[config.mk]
export PLATFORM = asap7
export DESIGN_NAME = control_sequencer
export DESIGN_NICKNAME = d
export VERILOG_FILES = /design/src/rtl/control_sequencer.sv
export SDC_FILE = /design/constraint.sdc
export NUM_CORES = 1
export LEC_CHECK = 0
export ABC_CLOCK_PERIOD_IN_PS = 280
export BUFFER_PORTS_ARGS = -buffer_cell BUFx2_ASAP7_75t_R
export CAP_MARGIN = 5
export CORE_MARGIN = 1
export CORE_UTILIZATION = 53
export CORNER = BC
export DETAILED_ROUTE_END_ITERATION = 8
export GPL_TIMING_DRIVEN = 0
export PLACE_DENSITY = 0.85
export SYNTH_ARGS = -nofsm -noshare
export SYNTH_HDL_FRONTEND = slang
export SYNTH_SLANG_ARGS = --single-unit
[constraint.sdc]
# times in ps, capacitances in fF
create_clock -name MainClock -period 280 [get_ports MainClock]
set_input_delay 14 -clock MainClock [delete_from_list [all_inputs] [get_ports MainClock]]
set_output_delay 14 -clock MainClock [all_outputs]
set_load 3 [all_outputs]
[src/rtl/control_sequencer.sv]
// Microcode-style control sequencer for a small accumulator machine: a fixed
// six T-state fetch/execute ring with an opcode decode in T4-T6 and a sticky HALT.
module control_sequencer (
   input  logic       MainClock,
   input  logic       ResetN,
   input  logic       Run,
   input  logic [3:0] Opcode,
   input  logic       CarryFlag,
   output logic       PcEnable,
   output logic       PcInc,
   output logic       PcLoad,
   output logic       MarLatch,
   output logic       RamEnable,
   output logic       IrLatch,
   output logic       IrEnable,
   output logic       ClearA,
   output logic       LatchA,
   output logic       EnableA,
   output logic       LatchB,
   output logic       AluEnable,
   output logic       AluSub,
   output logic       LatchOut,
   output logic [2:0] TState,
   output logic       Halted,
   output logic [7:0] InstrCount
);

   typedef enum logic [2:0] {
      Idle = 3'd0,
      T1   = 3'd1,
      T2   = 3'd2,
      T3   = 3'd3,
      T4   = 3'd4,
      T5   = 3'd5,
      T6   = 3'd6,
      Halt = 3'd7
   } stateT;

   localparam logic [3:0] OpLda = 4'b0000;
   localparam logic [3:0] OpAdd = 4'b0001;
   localparam logic [3:0] OpSub = 4'b0010;
   localparam logic [3:0] OpLdi = 4'b0101;
   localparam logic [3:0] OpJmp = 4'b0110;
   localparam logic [3:0] OpJc  = 4'b0111;
   localparam logic [3:0] OpOut = 4'b1110;
   localparam logic [3:0] OpHlt = 4'b1111;

   stateT state;
   stateT nextState;
   logic  instrDone;

   // Run is a level start request with no acknowledge; it is only looked at in Idle.
   always_ff @(posedge MainClock) begin
      if (!ResetN) begin
         state      <= Idle;
         InstrCount <= 8'd0;
      end else begin
         state <= nextState;
         if (instrDone) begin
            InstrCount <= InstrCount + 8'd1;
         end
      end
   end

   always_comb begin
      nextState = state;
      PcEnable  = 1'b0;
      PcInc     = 1'b0;
      PcLoad    = 1'b0;
      MarLatch  = 1'b0;
      RamEnable = 1'b0;
      IrLatch   = 1'b0;
      IrEnable  = 1'b0;
      ClearA    = 1'b0;
      LatchA    = 1'b0;
      EnableA   = 1'b0;
      LatchB    = 1'b0;
      AluEnable = 1'b0;
      AluSub    = 1'b0;
      LatchOut  = 1'b0;
      case (state)
         Idle: begin
            ClearA = 1'b1;
            if (Run) nextState = T1;
         end
         T1: begin
            PcEnable  = 1'b1;
            MarLatch  = 1'b1;
            nextState = T2;
         end
         T2: begin
            PcInc     = 1'b1;
            nextState = T3;
         end
         T3: begin
            RamEnable = 1'b1;
            IrLatch   = 1'b1;
            nextState = T4;
         end
         T4: begin
            nextState = T5;
            case (Opcode)
               OpLda, OpAdd, OpSub: begin
                  IrEnable = 1'b1;
                  MarLatch = 1'b1;
               end
               OpLdi: begin
                  IrEnable = 1'b1;
                  LatchA   = 1'b1;
               end
               OpJmp: begin
                  IrEnable = 1'b1;
                  PcLoad   = 1'b1;
               end
               OpJc: begin
                  IrEnable = 1'b1;
                  PcLoad   = CarryFlag;
               end
               OpOut: begin
                  EnableA  = 1'b1;
                  LatchOut = 1'b1;
               end
               OpHlt:   nextState = Halt;
               default: ;
            endcase
         end
         T5: begin
            nextState = T6;
            case (Opcode)
               OpLda: begin
                  RamEnable = 1'b1;
                  LatchA    = 1'b1;
               end
               OpAdd, OpSub: begin
                  RamEnable = 1'b1;
                  LatchB    = 1'b1;
               end
               default: ;
            endcase
         end
         T6: begin
            nextState = T1;
            if (Opcode == OpAdd || Opcode == OpSub) begin
               AluEnable = 1'b1;
               LatchA    = 1'b1;
               AluSub    = (Opcode == OpSub);
            end
         end
         Halt: ;
      endcase
   end

   // An instruction retires when the ring closes or when HLT parks the machine.
   assign instrDone = ((state == T6) && (nextState == T1)) ||
                      ((state == T4) && (nextState == Halt));

   assign TState = state;
   assign Halted = (state == Halt);

endmodule
### Word-level counts from Yosys, hierarchy flattened

Cells that the tools add are included.

* register bits after elaboration: 11
* latch bits: 0
* bits in writable memories: 0
* bits in read-only memories: 0
* input port bits: 8
* output and inout port bits: 26
* logic and storage cells: 53
* memories: 0

* add/subtract/negate cells: 1
* multiply operators: 0
* div/mod/pow operators: 0
* $lt $le $gt $ge: 0
* eq/ne operators: 16
* shift-type cells: 0
* multiplexer cells: 25
* bitwise operators: 0
* reductions and logical operators: 9

Operator list (count)
* one-hot mux 3 bit (7 select lines): 1
* 2-to-1 mux 1 bit: 18
* equality test 3 bit, second input constant: 5
* equality test 4 x 3 -> 1 bit, second input constant: 3
* adder 8 x 1 -> 8 bit, second input constant: 1
* equality test 4 bit, second input constant: 2
* equality test 3 x 1 -> 1 bit, second input constant: 2
* equality test 3 x 2 -> 1 bit, second input constant: 2
* one-hot mux 1 bit (2 select lines): 3
* OR reduction 6 bit: 1
* equality test 4 x 1 -> 1 bit, second input constant: 1
* equality test 4 x 2 -> 1 bit, second input constant: 1
* logical NOT 4 bit: 1
* logical NOT 3 bit: 1
* 2-to-1 mux 3 bit: 1
* one-hot mux 1 bit (3 select lines): 1
* OR reduction 3 bit: 1
* logical AND 1 bit: 2
* logical OR 1 bit: 2
* 2-to-1 mux 2 bit: 1
* OR reduction 2 bit: 1

### Logic depth before layout (Yosys ltp)

* depth in word-level cells: 6
* gate-level depth with buffers: 6
* depth with buffers taken out: 4

### Worst setup path before layout

No wires, ideal clock.

* path kind: register to output
* from: register state[0] (netlist: TState[0])
* to: output port LatchOut
* arrival: 147.8 ps
* required time: 266.0 ps
* path slack: 118.2 ps
* stages on the path, launching flop included: 5
* buffers on the path: 2
* cell sequence: DFFHQNx1 > BUFx2 > AND3x1 > AND5x1 > BUFx2

* word-level cells in the longest chain between the ends: 2

Ends and longest elaborated chain
* from (decl): RTL line 48 `stateT state;`
* from (signal assigned): RTL line 55 `state <= Idle;`
* from (signal assigned): RTL line 58 `state <= nextState;`
* equality test 3 bit
* 2-to-1 mux 1 bit
* to (decl): RTL line 22 `output logic LatchOut,`

No other way between the ends.

### Final worst setup path

* from: register state[0] (netlist: TState[0])
* to: output port LatchOut

* word-level cells in the longest chain between the ends: 2

Ends and longest elaborated chain
* equality test 3 bit: RTL line 81 `case (state)`
* 2-to-1 mux 1 bit: RTL line 81

No other way between the ends.

==> summary.log <==
INFO  die            core.rowCount=16
INFO  clocking       cts_buffers=3
INFO  clocking       cts_post_setup_buffers_inserted=0
INFO  worst_hold_path hold_path.startpoint=ResetN
INFO  clocking       clk_latency=29ps
INFO  sta            setup-tns-final=0ps
INFO  sta            finalHoldViolCount=0
INFO  setup_path     worstSetupEndpointType=output pin
INFO  routing        initial_drc_count=29
INFO  placed_design  place_hpwl=193um
INFO  routing        routed-wl-m4=31um
INFO  clocking       cts-hold-fix-buffers=0
INFO  clocking       cts-resized-gates=0
INFO  sta            grt_setup_unrepaired=false
INFO  power_and_ir_drop power.static_leakage=10.1nW
INFO  finish         stdcell_count=173
INFO  worst_hold_path worst_hold_path.endpoint=InstrCount[7]$_SDFFE_PN0P_
INFO  worst_hold_path worstHoldPathType=input pin to register
INFO  routing        viasPerCell=6.02
INFO  clocking       htree_num_levels=1
INFO  finish         num_antenna_cells=0
INFO  routing        detail-route-antenna-nets=0
INFO  finish         mostFrequentLayoutCell=BUFx2_ASAP7_75t_R
INFO  routing        remaining_drc_errors=0
INFO  power_and_ir_drop max-vdd-ir-drop=5070uV
INFO  yosys          postSynthRegisterBits=11
INFO  die            die_h=6.66um
INFO  yosys          synth_comb_area_leader=simple AND/OR/NAND/NOR gates
INFO  placed_design  placed_cells_incl_taps=169
INFO  setup_path     reg2reg_setup_slack=118ps
INFO  clocking       clock-sinks=11
INFO  sta            layout_worst_path_cycle_share=72.9%
INFO  yosys          synth_area_per_cell=0.109um^2
INFO  flow_run       total_of_max_cap_violations=0
INFO  setup_path     critical_register_to_register_path_endpoint=InstrCount[4]$_SDFFE_PN0P_
INFO  routing        route.detailed.wl_per_inst=1.35um
INFO  die            core_area=19.8um^2
INFO  sta            drv_slew=0
INFO  routing        via_count=1,041
INFO  clocking       clock_tree.root_cell=BUFx2_ASAP7_75t_R
INFO  routing        routed_wirelength=233um
INFO  power_and_ir_drop tot_pwr=170uW
INFO  setup_path     worst_setup_path_start_kind=register
INFO  yosys          yosys.area_share.adder=0%
INFO  yosys          synth-compound-area-share=16.2%
INFO  run_status     result_of_the_run=finished, final reports clean
INFO  sta            setup_viol_count_final=0
INFO  setup_path     worstReg2RegStart=TState[2]$_SDFF_PN0_
INFO  yosys          syn_area=11.5um^2
INFO  clocking       tritoncts=done
INFO  routing        dr.max_layer_used=M5
INFO  setup_path     cp.arrival=190ps
INFO  clocking       clkSlewWorstSetupHoldPaths=15ps
INFO  setup_path     timing_worst_setup_path_type=register to output pin
INFO  placed_design  port_buffers=31
INFO  sta            maxSlewHeadroom=90.1%
INFO  yosys          synth_instances=106
INFO  yosys          syn_nets=114
INFO  finish         drive_gt1_share=48.9%
INFO  finish         most_frequent_cells_in_the_layout=BUFx2_ASAP7_75t_R (38), INVx1_ASAP7_75t_R (17), DFFHQNx1_ASAP7_75t_R (11)
INFO  die            num_io_pins=34
INFO  grt            vias_in_the_first_global_route=981
INFO  finish         filler_cell_count=125
INFO  grt            overall_global_routing_usage=7.01%
INFO  power_and_ir_drop power_per_cell_area=11,400nW/um^2
INFO  placed_design  gp_congestion=0.508
INFO  setup_path     critical_path_peak_fanout=10
INFO  routing        drt-pass1-iter-count=2
INFO  worst_hold_path cell_depth_of_the_worst_hold_path=3
INFO  setup_path     worst-endpoint-required=266ps
INFO  yosys          synthesis.yosys.warnings=1
INFO  yosys          synthDominantAreaCellType=DFFHQNx1_ASAP7_75t_R
INFO  finish         area_delta_synth_final=30.3%
INFO  sta            clock_skews=1.69ps
INFO  yosys          synth.area.top_cells=DFFHQNx1_ASAP7_75t_R (28%), AO21x1_ASAP7_75t_R (7.6%), INVx1_ASAP7_75t_R (6.5%)
INFO  yosys          synth_xor_xnor_area_share=2.79%
INFO  grt            grt_overflow=0
INFO  yosys          sequential_element_share_of_the_synthesized_area=27.9%
INFO  yosys          synth.top_cell.area_share=27.9%
INFO  die            die_width=6.66um
INFO  setup_path     r2r_cells=6
INFO  grt            maximum_number_of_pins_on_one_net_before_global_route_repair=11
INFO  routing        wl_m3=106um
INFO  sta            period_minus_slack=204ps
INFO  yosys          synth_simple_gate_area_share=38.0%
INFO  sta            hold_slack=10.8ps
INFO  grt            grt_pass1_wl=395um
INFO  routing        wl_m2=83um
INFO  die            initial_utilization=58.0%
INFO  die            die-area=44.3um^2
INFO  yosys          synthArstFlopShare=0%
INFO  clocking       maximum_clock_insertion_buffer_count=2
INFO  sta            max_freq=4.90GHz
INFO  finish         final_net_count=150
INFO  sta            tightest_slew=31.7ps
INFO  yosys          dominantRegCellSynth=DFFHQNx1_ASAP7_75t_R
INFO  yosys          synth.lib_cells_used.distinct=24
-- routing by layer --
layer / track usage, % / up-vias
M6: 0 / 0
M2: 14.6 / 530
M5: 3.08 / 0
M4: 4.76 / 22
M7: 0 / -
M3: 12.4 / 66
M1: - / 423
-- critical path, stage by stage, from the launching register on --
cell	delay, ps
DFFHQNx1_ASAP7_75t_R	42
BUFx2_ASAP7_75t_R	25
AND3x1_ASAP7_75t_R	30
AND5x1_ASAP7_75t_R	33
BUFx2_ASAP7_75t_R	14
BUFx2_ASAP7_75t_R	16
-- flip-flops by register name, indices dropped and copies added (netlist names) --
name        cells
InstrCount      8
TState          3
-- report_power, final --
| part | internal (mW) | switching (mW) |
|---|---|---|
| registers | 0.0641 | 0.00152 |
| clock network | 0.0189 | 0.0196 |
| logic | 0.0304 | 0.0358 |
| total | 0.113 | 0.0569 |
-- through the flow --
stage                     setup WS (ps)  utilization [%]  area (um^2)
final                              75.8             75.6         15.0
after CTS                          75.7             75.6         15.0
after floorplan                     118                -         11.5
after global placement              110             74.1         14.7
after detailed placement            109             74.1         14.7
after global routing               69.7             75.6         15.0
-- cell usage after synthesis (2+ instances only) --
cell type / count
NAND2x1_ASAP7_75t_R: 6
AO21x1_ASAP7_75t_R: 10
INVx1_ASAP7_75t_R: 17
NOR2x1_ASAP7_75t_R: 5
BUFx6f_ASAP7_75t_R: 3
OR2x2_ASAP7_75t_R: 2
OR3x1_ASAP7_75t_R: 4
BUFx2_ASAP7_75t_R: 3
AND2x2_ASAP7_75t_R: 8
OA211x2_ASAP7_75t_R: 3
AND3x2_ASAP7_75t_R: 4
DFFHQNx1_ASAP7_75t_R: 11
AND4x1_ASAP7_75t_R: 7
OA21x2_ASAP7_75t_R: 4
AND5x1_ASAP7_75t_R: 3
BUFx3_ASAP7_75t_R: 2
AND3x1_ASAP7_75t_R: 7
-- kinds of logic after synthesis --
group,count (synthesis)
AO/OA/AOI/OAI,19
XOR/XNOR,2
buffers and inverters,27
flip-flops,11
AND/OR/NAND/NOR,47
-- worst max-delay path by stage --
| stage | startpoint | slack, ps | endpoint | cells past startpoint |
|---|---|---|---|---|
| finish | TState[0]$_SDFF_PN0_ | 76 | LatchOut | 5 |
| global route | TState[0]$_SDFF_PN0_ | 70 | LatchOut | 5 |
| CTS | TState[0]$_SDFF_PN0_ | 76 | LatchOut | 5 |
| detailed placement | TState[0]$_SDFF_PN0_ | 109 | LatchOut | 5 |
| global placement | TState[0]$_SDFF_PN0_ | 110 | LatchOut | 5 |
| floorplan | TState[0]$_SDFF_PN0_ | 118 | LatchOut | 4 |
-- cell type report --
| class | count | area (um^2) | area share, % |
|---|---|---|---|
| Buffer | 8 | 0.831 | 5.54 |
| Clock buffer | 4 | 0.292 | 1.95 |
| Inverter | 19 | 0.904 | 6.03 |
| Multi-Input combinational cell | 68 | 6.56 | 43.8 |
| Sequential cell | 11 | 3.21 | 21.4 |
| Tap cell | 32 | 0.933 | 6.23 |
| Timing Repair Buffer | 31 | 2.26 | 15.1 |
Power figures use the tool's default switching activity.
